===== config.mk =====
export PLATFORM = ihp-sg13g2
export DESIGN_NAME = comb_sweep_capture
export DESIGN_NICKNAME = d
export VERILOG_FILES = /design/src/rtl/comb_sweep_capture_pkg.sv /design/src/rtl/comb_sweep_capture_settle_timer.sv /design/src/rtl/comb_sweep_capture.sv
export SDC_FILE = /design/constraint.sdc
export NUM_CORES = 1
export LEC_CHECK = 0
export ABC_AREA = 1
export BUFFER_PORTS_ARGS = -buffer_cell sg13g2_buf_2
export CORE_UTILIZATION = 40
export CTS_CLUSTER_DIAMETER = 50
export CTS_CLUSTER_SIZE = 4
export DETAILED_ROUTE_END_ITERATION = 7
export PLACE_DENSITY_LB_ADDON = 0.05
export REMOVE_ABC_BUFFERS = 1
export SLEW_MARGIN = 20
export SYNTH_ARGS = -nofsm -noshare
export SYNTH_HDL_FRONTEND = slang
export SYNTH_HIERARCHICAL = 1
export SYNTH_SLANG_ARGS = --single-unit

===== constraint.sdc =====
create_clock -name clk -period 1.05 [get_ports clk]
set_clock_uncertainty 0.05 [all_clocks]
set_input_delay 0.105 -clock clk [delete_from_list [all_inputs] [get_ports clk]]
set_output_delay 0.105 -clock clk [all_outputs]
set_load 0.01 [all_outputs]

===== src/rtl/comb_sweep_capture_pkg.sv =====
// rtl/comb_sweep_capture_pkg.sv - shared sweep state encodings and default parameters
package comb_sweep_capture_pkg;

    typedef enum logic [1:0] {
        ST_IDLE   = 2'd0,
        ST_SETTLE = 2'd1,
        ST_SAMPLE = 2'd2
    } sweep_state_t;

    localparam int DEF_N_IN   = 4;
    localparam int DEF_SETTLE = 2;

    // The timer enters SETTLE already holding the first cycle, hence one less than the hold time.
    function automatic logic [3:0] settle_load(input int settle);
        return 4'(settle - 1);
    endfunction

endpackage


===== src/rtl/comb_sweep_capture_settle_timer.sv =====
// rtl/comb_sweep_capture_settle_timer.sv - 4-bit down-counter timing how long each vector is held
module comb_sweep_capture_settle_timer
    import comb_sweep_capture_pkg::*;
#(
    parameter int SETTLE = DEF_SETTLE
) (
    input  logic clk,
    input  logic rst_n,
    input  logic load,
    input  logic en,
    output logic expired
);

    logic [3:0] cnt;

    always_ff @(posedge clk or negedge rst_n) begin
        if (!rst_n) begin
            cnt <= 4'd0;
        end else if (load) begin
            cnt <= settle_load(SETTLE);
        end else if (en && (cnt != 4'd0)) begin
            cnt <= cnt - 4'd1;
        end
    end

    assign expired = en && (cnt == 4'd0);

endmodule


===== src/rtl/comb_sweep_capture.sv =====
// rtl/comb_sweep_capture.sv - exhaustive input sweep of a comb block with truth-table capture
// Optional compare against EXP_TT is built only when SWEEP_CHECK_EN is defined.
module comb_sweep_capture
    import comb_sweep_capture_pkg::*;
#(
    parameter int                N_IN   = DEF_N_IN,
    parameter int                SETTLE = DEF_SETTLE,
    parameter logic [2**N_IN-1:0] EXP_TT = 16'h6996
) (
    input  logic                 clk,
    input  logic                 rst_n,
    input  logic                 start,
    input  logic                 y_in,
    output logic [N_IN-1:0]      abcd,
    output logic                 busy,
    output logic                 done,
    output logic [2**N_IN-1:0]   truth_table,
    output logic                 pass,
    output logic [N_IN:0]        mismatch_cnt
);

    localparam logic [N_IN-1:0] IDX_ONE  = N_IN'(1);
    localparam logic [N_IN-1:0] IDX_LAST = '1;

    sweep_state_t state, state_nxt;

    logic [N_IN-1:0]    idx;
    logic [2**N_IN-1:0] tt_q;
    logic               done_q;
    logic               accept, sample_en, last_vec;
    logic               timer_load, timer_en, expired;

    assign last_vec = (idx == IDX_LAST);

    always_ff @(posedge clk or negedge rst_n) begin
        if (!rst_n) begin
            state <= ST_IDLE;
        end else begin
            state <= state_nxt;
        end
    end

    always_comb begin
        state_nxt = state;
        unique case (state)
            ST_IDLE:   if (start) state_nxt = ST_SETTLE;
            ST_SETTLE: if (expired) state_nxt = ST_SAMPLE;
            ST_SAMPLE: state_nxt = last_vec ? ST_IDLE : ST_SETTLE;
            default:   state_nxt = ST_IDLE;
        endcase
    end

    always_comb begin
        busy       = (state != ST_IDLE);
        accept     = (state == ST_IDLE) && start;
        sample_en  = (state == ST_SAMPLE);
        timer_en   = (state == ST_SETTLE);
        timer_load = accept || (sample_en && !last_vec);
    end

    comb_sweep_capture_settle_timer #(
        .SETTLE (SETTLE)
    ) u_settle_timer (
        .clk     (clk),
        .rst_n   (rst_n),
        .load    (timer_load),
        .en      (timer_en),
        .expired (expired)
    );

    // idx doubles as the driven vector; it stops at the last vector so abcd never wraps.
    always_ff @(posedge clk or negedge rst_n) begin
        if (!rst_n) begin
            idx    <= '0;
            tt_q   <= '0;
            done_q <= 1'b0;
        end else begin
            done_q <= 1'b0;
            if (accept) begin
                idx  <= '0;
                tt_q <= '0;
            end else if (sample_en) begin
                tt_q[idx] <= y_in;
                if (last_vec) begin
                    done_q <= 1'b1;
                end else begin
                    idx <= idx + IDX_ONE;
                end
            end
        end
    end

    assign abcd        = idx;
    assign done        = done_q;
    assign truth_table = tt_q;

`ifdef SWEEP_CHECK_EN
    logic [N_IN:0] mm_q;
    logic [N_IN:0] mm_sum;
    logic          pass_q;

    assign mm_sum = mm_q + {{N_IN{1'b0}}, y_in ^ EXP_TT[idx]};

    always_ff @(posedge clk or negedge rst_n) begin
        if (!rst_n) begin
            mm_q   <= '0;
            pass_q <= 1'b0;
        end else if (accept) begin
            mm_q   <= '0;
            pass_q <= 1'b0;
        end else if (sample_en) begin
            mm_q <= mm_sum;
            if (last_vec) begin
                pass_q <= (mm_sum == '0);
            end
        end
    end

    assign pass         = pass_q;
    assign mismatch_cnt = mm_q;
`else
    logic unused_exp_tt;

    assign unused_exp_tt = ^EXP_TT;
    assign pass          = 1'b0;
    assign mismatch_cnt  = '0;
`endif

endmodule

# ---- Yosys cells after proc, flatten, opt, wreduce, memory -nomap -nowiden
# Index checks and enable logic that the tools add are counted.
dict set report totals {
  ff_bits 27
  out_inout_bits 28
  word_cells 47
}
dict set report op_classes {
  add_sub_neg 2
  order_cmp 2
  eq_ne 6
  muxes 17
  reduce_logical 15
}
# operator count
set op_table {}
lappend op_table {{16-bit 2-to-1 mux} 2}
lappend op_table {{4-bit 2-to-1 mux} 5}
lappend op_table {{16-bit bitwise mux} 1}
lappend op_table {{2-bit inequality test (second input constant)} 3}
lappend op_table {{2-bit one-hot mux with 3 select lines} 1}
lappend op_table {{2-bit nonzero test} 3}
lappend op_table {{1-bit logical AND} 5}
lappend op_table {{4-bit by 5-bit less-than comparator with 1-bit output (second input constant)} 1}
lappend op_table {{1-bit 2-to-1 mux} 5}
lappend op_table {{4-bit by 1-bit adder with 4-bit output (second input constant)} 1}
lappend op_table {{1-bit demux with 4-bit select} 1}
lappend op_table {{4-bit == test (second input constant)} 1}
lappend op_table {{4-bit by 1-bit >= comparator with 1-bit output (second input constant)} 1}
lappend op_table {{4-bit logical NOT} 1}
lappend op_table {{2-bit 2-to-1 mux} 2}
lappend op_table {{2-bit AND reduction} 2}
lappend op_table {{4-bit nonzero test} 1}
lappend op_table {{4-bit by 1-bit subtractor with 4-bit output (second input constant)} 1}
lappend op_table {{2-bit by 1-bit == test with 1-bit output (second input constant)} 1}
lappend op_table {{2-bit == test (second input constant)} 1}
lappend op_table {{2-bit logical NOT} 1}
lappend op_table {{1-bit logical NOT} 1}
lappend op_table {{1-bit logical OR} 1}

# ---- Longest topological paths before layout
# Gate-level depths: netlist of the first run.
dict set report logic_depth {
  depth_word 7
  depth_mapped 8
  depth_no_buf 8
}

# ---- Modules after synthesis
# Netlist of the first run, hierarchy kept.
# module instances cells_each area_each_um2
set by_module_without_submodules {}
lappend by_module_without_submodules {comb_sweep_capture 1 146 2106.5}
lappend by_module_without_submodules {comb_sweep_capture_settle_timer 1 30 413.7}

# ---- Worst setup path before layout of the first run
# No wires, ideal clock.
dict set report synth_path {
  path_kind {register -> register}
  from {register idx[3], in the netlist abcd[3]}
  to {register u_settle_timer.cnt[2]}
  setup_ns 0.118
  arrival_ns 0.784
  t_required_ns 0.882
  slack_ns 0.098
  path_stages_with_launch 9
  n_path_buf 0
  synth_period_minus_slack_ns 0.952
  cell_sequence {dfrbpq_1 > nand2_1 > inv_1 > nand2_1 > a21oi_1 > inv_1 > inv_1 > nand2_1 > nor2_2}
}
dict set report synth_via {
  elab_chain_len 5
  elab_cells_between_ends 6
}
# item line_no
set synth_rtl {}
lappend synth_rtl {{start, declared} comb_sweep_capture.sv:27} ;# logic [N_IN-1:0] idx;
lappend synth_rtl {{start signal, assigned} comb_sweep_capture.sv:87} ;# idx <= idx + IDX_ONE;
lappend synth_rtl {{4-bit == test *} comb_sweep_capture.sv:33} ;# assign last_vec = (idx == IDX_LAST);
lappend synth_rtl {{1-bit logical NOT *} comb_sweep_capture.sv:58} ;# timer_load = accept || (sample_en && !last_vec);
lappend synth_rtl {{1-bit logical AND *} comb_sweep_capture.sv:58}
lappend synth_rtl {{1-bit logical OR *} comb_sweep_capture.sv:58}
lappend synth_rtl {{via timer_load} comb_sweep_capture.sv:31} ;# logic timer_load, timer_en, expired;
lappend synth_rtl {{4-bit 2-to-1 mux or 2-bit nonzero test (tied branches)} n/a}
lappend synth_rtl {{end signal, assigned} comb_sweep_capture_settle_timer.sv:20} ;# cnt <= settle_load(SETTLE);
lappend synth_rtl {{end signal, assigned} comb_sweep_capture_settle_timer.sv:22} ;# cnt <= cnt - 4'd1;
lappend synth_rtl {{end, declared} comb_sweep_capture_settle_timer.sv:14} ;# logic [3:0] cnt;
# The timed path passes the listed nets; every way through them passes the cells marked *.
# A chain may end at the register's enable or synchronous reset.

# ---- Worst setup path in the final report of the first run
dict set report layout_path {
  from {register state[1]}
  to {register tt_q[14], in the netlist truth_table[14]}
}
dict set report layout_via {
  elab_chain_len 3
  elab_cells_between_ends 5
}
# item line_no
set layout_rtl {}
lappend layout_rtl {{start, declared} comb_sweep_capture.sv:25} ;# sweep_state_t state, state_nxt;
lappend layout_rtl {{start signal, assigned} comb_sweep_capture.sv:39} ;# state <= state_nxt;
lappend layout_rtl {{2-bit logical NOT} comb_sweep_capture.sv:55} ;# accept = (state == ST_IDLE) && start;
lappend layout_rtl {{1-bit logical AND} comb_sweep_capture.sv:55}
lappend layout_rtl {{16-bit 2-to-1 mux or 2-bit nonzero test (tied branches)} n/a}
lappend layout_rtl {{end signal, assigned by index} comb_sweep_capture.sv:83} ;# tt_q[idx] <= y_in;
lappend layout_rtl {{end, declared} comb_sweep_capture.sv:28} ;# logic [2**N_IN-1:0] tt_q;
# Several ways; a longest one is shown, not always the timed one.

==> results, run 1 <==
- The relative area change from synthesis to final layout is 15.55%.
- The final standard cell count with taps included and fillers excluded is 220.
- Of the total power, the clock network draws 14.8%.
- The number of failing setup endpoints in the final timing report is 0.
- In the detailed route, the total length drawn on Metal4 is 18 um.
- After synthesis, the share of cell area in mux cells is 0%.
- The synthesized instance count is 176.
- The number of storage elements in the synthesis netlist is 27.
- The number of max-fanout violations in the final report is 0.
- Entering global routing, the biggest net connects 9 pins.
- The count of routing violations after the opening detailed-route iteration is 31.
- The leakage power is 198.7 nW.
- The element type at the critical path start is a register.
- The height of the die is 114.4 um.
- Of all nets on the critical path, the largest fanout is 8.
- For this block, the via count after detailed routing is 1,154.
- Clock tree synthesis selected as its root buffer the cell sg13g2_buf_4.
- The number of slew-limit violations in the final report is 0.
- The share of the yosys chip area belonging to registers is 52.48%.
- The number of cells in the design after placement is 214.
- Measured on the finished design, the core utilization comes to 48.93%.
- In this run the register-to-register setup slack is 0.11 ns.
- The count of unresolved DRC violations after routing is 0.
- The clock-pin transition on the worst setup and hold timing paths is 0.05 ns.
- The library cells used most frequently in the layout, excluding fill and tap cells, are sg13g2_nand2_1, sg13g2_dfrbpq_1, sg13g2_buf_2, sg13g2_nor2_1, sg13g2_a21oi_1.
- Power spread over the standard cell area amounts to 895.9 nW/um^2.
- In the final routing, the length of wire on Metal2 measures 2.223 mm.
- The aggregate negative setup slack is 0 ns.
- The area used by sequential logic in the layout is 1323 um^2.
- The share of layout cells above drive strength 1 is 23.18%.
- The via count of the first global-routing pass came to 1,265.
- The first detailed-routing pass took 4 iterations.
- The achievable clock frequency is 1.065 GHz.
- The cell area after synthesis is 2520 um^2.
- The layout net count is 225.
- The number of maximum-capacitance constraint violations is 0.
- The TritonCTS buffer count is 5.
- Summing the areas of all xor and xnor instances in the mapped netlist gives 0% of the synthesized area.
- The internal cell power is 1.963 mW.
- The most common library cell in the layout ignoring fill and taps is sg13g2_nand2_1.
- Setup repair after global routing left no endpoint under its margin.
- The total of cells resized after clock tree synthesis is 0.
- The share of the synthesized area in the top cell type is 52.48%.
- The combinational fraction of design power is 22.8%.
- No sink is reached through more buffers than the 2 on the longest clock path.
- The transition time of the tightest slew-check pin is 0.2135 ns.
- The total overflow left after global routing is 0.
- The die covers 13,080 um^2.
- The average instance in the mapped netlist occupies 14.32 um^2.
- Counting distinct cell types in the post-synthesis netlist gives 18.
- The aggregate routed wire length is 4.257 mm.
- The final weighted congestion in routability-driven placement is 0.4614.
- The wire length on Metal3 is 2.015 mm.
- TritonCTS built the clock tree.
- For this design, the sink count on the clock tree is 27.
- The worst hold path begins at y_in.
- The total core area is 5951 um^2.
- The number of tap cells added at floorplan is 0.
- The worst setup path is captured at a register.
- The capturing point of the worst reg2reg path is truth_table[14].
- The post-route fraction of the period consumed by the critical path is 89.41%.
- The startpoint-to-endpoint class of the critical path is reg -> reg.
- Data on the critical path is required at its endpoint by 1.08 ns.
- The run finished with clean final reports.
- In this run the tightest slew margin relative to its limit is 91.49%.
- The number of fill cells is 369.
- The reg-to-reg critical path startpoint is state[1].
- The total routing resource utilization after global routing is 4.980%.
- After detailed routing, the number of vias per cell comes to 5.245.
- The number of antenna violations at the first check in global routing is 0.
- The first global-routing pass estimated 7.185 mm of wire.
- The number of buffers added for setup after CTS is 0.
- Data on the critical path arrives at its endpoint at 0.97 ns.
- The largest family of logic cells by synthesized area is simple AND/OR/NAND/NOR gates.
- The class of the worst hold path is in -> reg.
- The number of buffers added on ports is 25.
- The row count is 20.
- The multi-input combinational cells in the finished layout cover a total of 1014 um^2.
- Net switching is 24.74% of the power.
- The H-tree generated during clock tree synthesis spans 2 levels.
- The share of total power dissipated in sequential elements is 62.4%.
- Buffers inserted to repair hold after CTS numbered 0.
- The peak supply drop is 5.551 mV.
- Of the total synthesized cell area, the portion taken by AND, OR, NAND and NOR gates is 32.90%.
- The count of synthesis-stage warnings from yosys is 4.
- The synthesized netlist devotes 7.199% of its cell area to compound gates.
- The initial utilization of the core area, before any placement, comes to 42.35%.
- The remaining antenna violation count after routing is 0.
- The later pin in the worst-skew pair is clocked with a latency of 0.19 ns.
- The number of ports placed on the die boundary is 32.
- Along the worst hold path, the cell count comes to 3.
- The sink of the worst hold path is truth_table[0].
- The worst setup path startpoint is state[1].
- By area the synthesized netlist is led by sg13g2_dfrbpq_1, sg13g2_nand2_1, sg13g2_nor2_1.
- The clock period minus worst slack is 0.9388 ns.
- The average wire length per cell after detail routing is 19.35 um.
- The synthesized design spends more area on one cell type than any other, namely sg13g2_dfrbpq_1.
- The number of antenna diodes in the final layout is 0.
- In this run the horizontal extent of the chip is 114.4 um.
- The worst register-to-register path has a depth of 5.
- The final count of hold timing violations is 0.
- The switching power of the nets is 645.5 uW.
- The HPWL after detailed placement is 3.448 mm.
## how the worst max path moves through the flow
stage / endpoint / slack, ns / cells after the start
global placement: truth_table[4] / 0.12 / 5
global route: u_settle_timer/cnt[2] / 0.009 / 8
finish: truth_table[14] / 0.11 / 5
CTS: state[1] / 0.09 / 6
detailed placement: state[1] / 0.10 / 6
floorplan: u_settle_timer/cnt[2] / 0.1 / 8
## through the flow
step / worst slack (ns) / hold slack (ns) / cell area (um^2) / total power [mW]
2_1_floorplan: 0.09841 / 0.1520 / 2484 / 2.033
3_3_place_gp: 0.1156 / 0.2319 / 2830 / 2.230
3_5_place_dp: 0.1025 / 0.2355 / 2830 / 2.238
4_1_cts: 0.09195 / 0.07324 / 2908 / 2.629
5_1_grt: 0.009475 / 0.07848 / 2912 / 2.765
6_report: 0.1112 / 0.07625 / 2912 / 2.609
## cell usage after synthesis (all sizes together)
| cell | n |
|---|---|
| a21oi | 19 |
| buf | 8 |
| dfrbpq | 27 |
| inv | 19 |
| nand2 | 51 |
| nand3 | 4 |
| nand3b | 1 |
| nor2 | 33 |
| nor2b | 6 |
| nor3 | 6 |
| o21ai | 1 |
| tielo | 1 |
## power by group through the flow
stage / Sequential, mW / Combinational, mW / Clock [mW]
2_1_floorplan: 1.65 / 0.384 / 0
3_3_place_gp: 1.64 / 0.587 / 0
3_5_place_dp: 1.65 / 0.590 / 0
4_1_cts: 1.63 / 0.596 / 0.406
5_1_grt: 1.64 / 0.678 / 0.452
6_report: 1.63 / 0.594 / 0.386
## sequential cells by signal (all words and copies together), names as in the netlist
| register | count |
|---|---|
| abcd | 4 |
| done | 1 |
| state | 2 |
| truth_table | 16 |
| u_settle_timer/cnt | 4 |
## logic make-up (layout without fill, tap and decap cells)
family | Yosys count | count (layout)
buffers and inverters | 27 | 66
AOI/OAI and AO/OA | 20 | 20
other | 1 | 6
DFF | 27 | 27
and+or+nand+nor | 101 | 101
## per-layer routing
layer | vias up | share of wire [%] | GRT usage [%]
Metal1 | 649 | - | -
Metal2 | 501 | 52 | 11.27
Metal3 | 4 | 47 | 8.893
Metal4 | 0 | 0.42 | 0
Metal5 | - | 0 | 0
## cell type report
cell class / instances / share of cell area (%)
Timing Repair Buffer: 41 / 11.90
Inverter: 19 / 3.676
Sequential cell: 27 / 45.42
Clock inverter: 1 / 0.1869
Multi-Input combinational cell: 121 / 34.83
Tie cell: 6 / 1.495
Clock buffer: 5 / 2.492
## worst max-delay path: stages (launching register included)
cell and delay [ns]:
sg13g2_dfrbpq_1 0.25, sg13g2_nor2_1 0.12, sg13g2_nand2_2 0.15, sg13g2_buf_2 0.15, sg13g2_nand2_1 0.04, sg13g2_a21oi_1 0.06
Note: power is estimated with default switching activity, not from simulation.
==> inputs of run 2 (changes only) <==
GPL_TIMING_DRIVEN = 0   (was unset)
==> results, run 2 (same netlist as run 1, synthesis figures left out) <==
- The flow ran to the end, and the final reports show no timing, DRC or antenna violations.
- TritonCTS created 5 clock buffers.
- The count of vias placed by the detailed router is 1,131.
- Compared with the post-synthesis result, the final layout area differs by 16.27%.
- The number of flip-flops in the largest register is 16.
- On the critical path, the stage with the largest delay is an instance of sg13g2_dfrbpq_2.
- On the worst path, the slowest cell contributes a delay of 0.23 ns.
- The number of optimization iterations in the first detailed-route pass is 4.
- TritonCTS built the clock tree.
- The count of unresolved DRC violations after routing is 0.
- The path class of the tightest hold or removal check is in -> reg.
- Setup repair after global routing left no endpoint under its margin.
- The number of failing setup endpoints in the final timing report is 0.
- After detailed routing, the average wire length per cell comes to 21.05 um.
- The die outline area is 13,080 um^2.
- The transition time of the tightest slew-check pin is 0.2456 ns.
- The number of buffers added to fix hold violations after cts is 0.
- After clock tree synthesis, the clock-pin slew on the worst setup and hold paths is 0.05 ns.
- The cell family contributing the most delay on the critical path is simple AND/OR/NAND/NOR gates.
- The total congestion overflow is 0.
- The number of maximum-capacitance constraint violations is 0.
- Global routing consumed, on the Metal2 layer, 12.63% of the routing resources.
- Leaving out fill and tap cells, the most frequent cells in the layout are sg13g2_nand2_1, sg13g2_buf_2, sg13g2_nor2_1, sg13g2_dfrbpq_1, sg13g2_a21oi_1.
- Counting every sink on the clock net gives 27.
- The layout net count is 220.
- Data on the critical path arrives at its endpoint at 1.00 ns.
- Based on the critical path, the design can be clocked at up to 1.046 GHz.
- The number of max-fanout violations in the final report is 0.
- The kind of end point of the critical path is a register.
- Input and output buffers added on the ports amount to 25.
- The final count of hold timing violations is 0.
- Across all hold checks on the routed design, the worst slack comes to 0.05726 ns.
- The aggregate negative setup slack is 0 ns.
- The number of antenna violations at the first check in global routing is 0.
- The half-perimeter wire length after placement is 3.483 mm.
- The number of slew-limit violations in the final report came to 0.
- The tightest slew margin relative to the limit is 90.21%.
- The number of cells in the design after placement is 206.
- STA classifies the critical path startpoint as a register.
- The routing usage on Metal3 is 8.272%.
- The aggregate routed wire length is 4.526 mm.
- The via count of the first global-routing pass is 1,151.
- The post-detailed-placement cell area is 2769 um^2.
- The cell seen most often among critical-path stages is sg13g2_nand2_2.
- The total area inside the core boundary comes to 5951 um^2.
- Of all nets on the critical path, the largest fanout is 8.
- The number of ports placed on the die boundary is 32.
- The layer flagged by global routing as most heavily used is Metal2.
- From bottom edge to top edge, the die measures 114.4 um.
- The final weighted congestion in routability-driven placement is 0.4606.
- The later-pin clock latency in the skew report is 0.20 ns.
- The first global-routing pass estimated 7.048 mm of wire.
- The number of buffers and inverters on the critical path is 2.
- The critical path goes through nor2_2 > nand2_2 > buf_4 > buf_8 > nand2_2 > nand2_1 > nor2b_1.
- After routing the design area is 2930 um^2.
- Of the cells placed in the final design, the portion with a size suffix greater than 1 is 29.77%.
- In this run the power density over the cells is 912.1 nW/um^2.
- The root buffer cell is sg13g2_buf_4.
- The detail route stage leaves a number of antenna-violating nets equal to 0.
- The total routing resource utilization after global routing is 5.100%.
- The analysis attributes to cell leakage a power of 194.1 nW.
- The horizontal extent of the die is 114.4 um.
- The clock period minus worst slack is 0.9564 ns.
- Leaving out fill and tap cells, the most frequent cell in the layout is sg13g2_nand2_1.
- The worst setup path is of the reg -> reg kind.
- Of the available clock period, the critical path in the final layout requires 91.08%.
- The count of antenna diodes in the layout is 0.
- VDD sags by at most 5.260 mV.
- The mean number of vias per cell is 5.260.
- The flow inserted 0 tap cells.
- The number of fill cells is 388.
- The pin count of the biggest net entering global routing is 9.
- For the worst setup path, the data required time is 1.09 ns.
- Row generation in the floorplan step produced 20 rows.
- Global routing used 0% of the available Metal4 tracks.
- Once the floorplan was initialized, standard cells occupied 42.35% of the core.
- The number of H-tree levels is 2.
- The clock tree buffer depth is 2.
- The final standard cell count with taps included and fillers excluded is 215.
- The detailed router finished its first iteration with 57 violations.
-- run 2: per-layer routing --
layer	part of all wire [%]	routed length, um	vias up
Metal1	-	-	637
Metal2	54	2457	490
Metal3	46	2061	4
Metal4	0.13	6	0
Metal5	0	0	-
-- run 2: cell type report --
| class | instances | area (um^2) | area share, % |
|---|---|---|---|
| Tie cell | 6 | 43.55 | 1.486 |
| Inverter | 19 | 110.7 | 3.777 |
| Clock buffer | 5 | 72.58 | 2.477 |
| Sequential cell | 27 | 1334 | 45.51 |
| Timing Repair Buffer | 36 | 330.2 | 11.27 |
| Clock inverter | 1 | 5.443 | 0.1858 |
| Multi-Input combinational cell | 121 | 1034 | 35.29 |
-- run 2: path summary, 6_finish.rpt --
check                                           start                    end  slack (ns)  cells after the start
worst max-delay path                         state[1]        truth_table[12]        0.09                      7
worst min-delay path                             y_in         truth_table[0]        0.06                      3
worst max register to register               state[1]        truth_table[12]        0.09                      7
worst min register to register  u_settle_timer/cnt[3]  u_settle_timer/cnt[3]        0.24                      2
max in group asynchronous                       rst_n        truth_table[15]        0.17                      4
min in group asynchronous                       rst_n  u_settle_timer/cnt[1]        0.20                      2
-- run 2: stage by stage --
stage | total power [mW] | util [%] | setup WS (ns)
6_report | 2.673 | 49.24 | 0.09361
5_1_grt | 2.823 | 49.24 | 0.006016
4_1_cts | 2.648 | 48.26 | 0.004470
3_5_place_dp | 2.219 | 46.52 | -0.2069
3_3_place_gp | 2.180 | 45.55 | -0.04143
2_1_floorplan | 2.033 | - | 0.09841
-- run 2: timing repair --
action,4_1_cts,5_1_grt
setup endpoints to repair,14,17
pin swaps,0,1
setup buffers,0,3
resized for setup,10,9
-- run 2: tightest hold or removal path, delay by kind of cell --
family,cells,cell delay [ns]
AO/OA/AOI/OAI,1,0.06
buffers and inverters,1,0.07
AND/OR/NAND/NOR,1,0.04
-- run 2: power breakdown --
| part | internal (mW) | total [mW] | switching, mW |
|---|---|---|---|
| clock | 0.179 | 0.400 | 0.221 |
| sequential | 1.56 | 1.65 | 0.0855 |
| combinational | 0.250 | 0.622 | 0.372 |
| total | 1.99 | 2.67 | 0.678 |
==> inputs of run 3 (changes only) <==
SETUP_SLACK_MARGIN = 0.2   (was unset)
==> results, run 3 (same netlist as run 1, synthesis figures left out) <==
- The flow ran to the end, and the final reports show no timing, DRC or antenna violations.
- The layout net count is 254.
- The routed layout has 1,333 vias.
- The clock-pin transition on the worst setup and hold timing paths is 0.05 ns.
- Setup violations remaining at the end of the flow were counted as 0.
- In this run the tightest slew margin relative to its limit is 90.01%.
- The via count of the first global-routing pass is 1,328.
- After global routing, the most crowded layer is Metal2.
- The largest single stage delay on the critical path is 0.21 ns.
- In the finished design, the share of the clock period the worst path needs comes to 92.37%.
- The flop-to-flop setup slack is 0.08 ns.
- The reg-to-reg critical path startpoint is abcd[3].
- The library cell used most frequently in the layout, excluding fill and tap cells, is sg13g2_buf_2.
- The maximum fanout along the worst path is 4.
- The data arrival time of the critical path is 1.00 ns.
- At the worst endpoint, the required time is 1.08 ns.
- The final core utilization is 58.78%.
- The post-detailed-placement cell area is 2769 um^2.
- The sink of the worst hold path is truth_table[0].
- The total core area is 5951 um^2.
- The number of antenna violations at the first check in global routing came to 0.
- The depth of the worst register-to-register path is 7.
- The number of buffers added on ports is 25.
- The cell class contributing the biggest share of worst-path delay is simple AND/OR/NAND/NOR gates.
- The number of H-tree levels is 2.
- Global routing consumed, over all layers together, 5.878% of the routing resources.
- Entering global routing, the biggest net connects 9 pins.
- For the pin with the worst max-slew slack, the measured transition is 0.2506 ns.
- For the finished layout, the period the worst path requires is 0.9698 ns.
- The mean number of vias per cell is 5.353.
- The number of fill cells is 337.
- The area used by sequential logic in the layout is 1334 um^2.
- The die covers 13,080 um^2.
- The row count is 20.
- The final weighted congestion in routability-driven placement is 0.4606.
- The share of layout cells above drive strength 1 is 51.81%.
- The capturing point of the worst reg2reg path is u_settle_timer/cnt[3].
- The leakage power is 173.1 nW.
- Timing analysis after detailed placement gives a worst setup slack of -0.2069 ns.
- Global routing finished with a remaining overflow of 0.
- The TritonCTS buffer count is 5.
- The number of hold buffers added after CTS was 0.
- The clock passes through at most 2 buffers.
- After the flow finishes, the layout carries non-filler instances totaling 249.
- The top cell types in the final layout, fill and taps aside, are sg13g2_buf_2, sg13g2_nand2_2, sg13g2_buf_1, sg13g2_nor2_2, sg13g2_nand2_1.
- In the global route stage, Metal2 resource usage came out at 15.73%.
- The remaining antenna violation count after routing is 0.
- The flow inserted 0 tap cells.
- The starting utilization of the core area is 42.35%.
- The peak supply drop is 11.33 mV.
- The number of slew-limit violations in the final report came to 0.
- The die is 114.4 um tall.
- The cell depth of the worst setup path is 7.
- The number of cells in the design after placement is 206.
- For the worst-skew pair, the clock arrives at the later sink with an insertion delay of 0.20 ns.
- The class of the worst hold path is in -> reg.
- Relative to the synthesized area, the layout overhead comes to 38.80%.
- The clock net sink count is 27.
- After routing the design area is 3498 um^2.
- Setup repair after global routing could not meet its margin everywhere.
- The number of ports placed on the die boundary is 32.
- The element type at the critical path start is a register.
- Dividing the detail-routed wire length by the instance count gives 22.19 um.
- The tree is rooted in a sg13g2_buf_4.
- Across the run, the number of max-cap violations was 0.
- The kind of end point of the critical path is a register.
- The number of optimization iterations in the first detailed-route pass is 4.
- The TritonCTS clock tree is built.
- The power per cell area is 867.3 nW/um^2.
- The cell type of the slowest stage on the worst timing path is sg13g2_dfrbpq_2.
- The final count of hold timing violations is 0.
- The routing usage on Metal3 is 8.639%.
- The number of flip-flops in the largest register is 16.
- The total design power is 3.034 mW.
- The count of unresolved DRC violations after routing is 0.
- In this run the most critical hold path is launched from y_in.
- In the global route stage, Metal4 resource usage came out at 0%.
- The critical path is of the reg -> reg type.
- The worst path buffer plus inverter count is 3.
- The count of routing violations after the opening detailed-route iteration is 85.
- The post-layout worst setup margin is 0.08016 ns.
- The multi-input gate area in the final layout is 1214 um^2.
- The first global-routing pass estimated 8.251 mm of wire.
- The number of max-fanout violations in the final report is 0.
- Summed over all layers, the routed wires come to 5.526 mm.
- The horizontal extent of the die is 114.4 um.
- Traced cell by cell, the critical path runs through nand2_2 > inv_2 > nand2_2 > a21oi_2 > inv_2 > buf_1 > nor3_2.
- The achievable clock frequency is 1.031 GHz.
- The worst hold path was traced through 3 stages.
- The half-perimeter wire length after placement is 3.483 mm.
- The count of antenna diodes in the layout is 0.
[run 3: changes by cell type in the layout (fill, tap and decap cells not counted), moves of 7 or more]
cell / delta
sg13g2_buf_2: +11
sg13g2_buf_8: +7
sg13g2_nand2_2: +21
sg13g2_buf_1: +17
sg13g2_nor2_1: -15
sg13g2_nand2_1: -21
sg13g2_nor2_2: +15
[run 3: power breakdown]
group	total, mW	internal [mW]	switching [mW]
Combinational	0.993	0.462	0.532
Clock	0.404	0.179	0.225
Sequential	1.64	1.56	0.0717
Total	3.03	2.21	0.828
[run 3: how the worst max path moves through the flow]
| stage | startpoint | endpoint | slack [ns] |
|---|---|---|---|
| 2_1_floorplan | abcd[3] | u_settle_timer/cnt[2] | 0.1 |
| 3_3_place_gp | abcd[3] | u_settle_timer/cnt[2] | -0.04 |
| 3_5_place_dp | state[1] | truth_table[8] | -0.21 |
| 4_1_cts | state[1] | truth_table[15] | 0.13 |
| 5_1_grt | state[1] | u_settle_timer/cnt[2] | 0.03 |
| 6_report | abcd[3] | u_settle_timer/cnt[3] | 0.08 |
[run 3: layout make-up]
class	count	share of cell area (%)
clock buffers	5	2.075
clock inverters	1	0.1556
inverters	19	3.579
multi-input cells	121	34.70
flip-flops and latches	27	38.12
tie cells	6	1.245
repair buffers	70	20.12
[run 3: repair_timing]
| item | 4_1_cts | 5_1_grt |
|---|---|---|
| pin swaps | 24 | 11 |
| endpoints found under the setup margin | 34 | 36 |
| gates cloned | 0 | 0 |
| resized for setup | 65 | 22 |
| setup buffers | 32 | 5 |
[run 3: worst reg2reg max path, stage by stage (launching register included)]
cell and delay [ns]:
sg13g2_dfrbpq_2 0.21, sg13g2_nand2_2 0.09, sg13g2_inv_2 0.08, sg13g2_nand2_2 0.09
sg13g2_a21oi_2 0.09, sg13g2_inv_2 0.06, sg13g2_buf_1 0.08, sg13g2_nor3_2 0.08
[run 3: per-stage QoR]
step                      hold WS (ns)  setup TNS (ns)
after floorplan                 0.1520               0
after global placement          0.2265        -0.08017
after detailed placement        0.2307          -1.638
after CTS                      0.07680               0
after global routing           0.06513               0
final                          0.06407               0
[run 3: routing by layer]
metal / up-vias / routed length (um)
Metal1: 705 / -
Metal2: 591 / 3176
Metal3: 37 / 2179
Metal4: 0 / 170
Metal5: - / 0
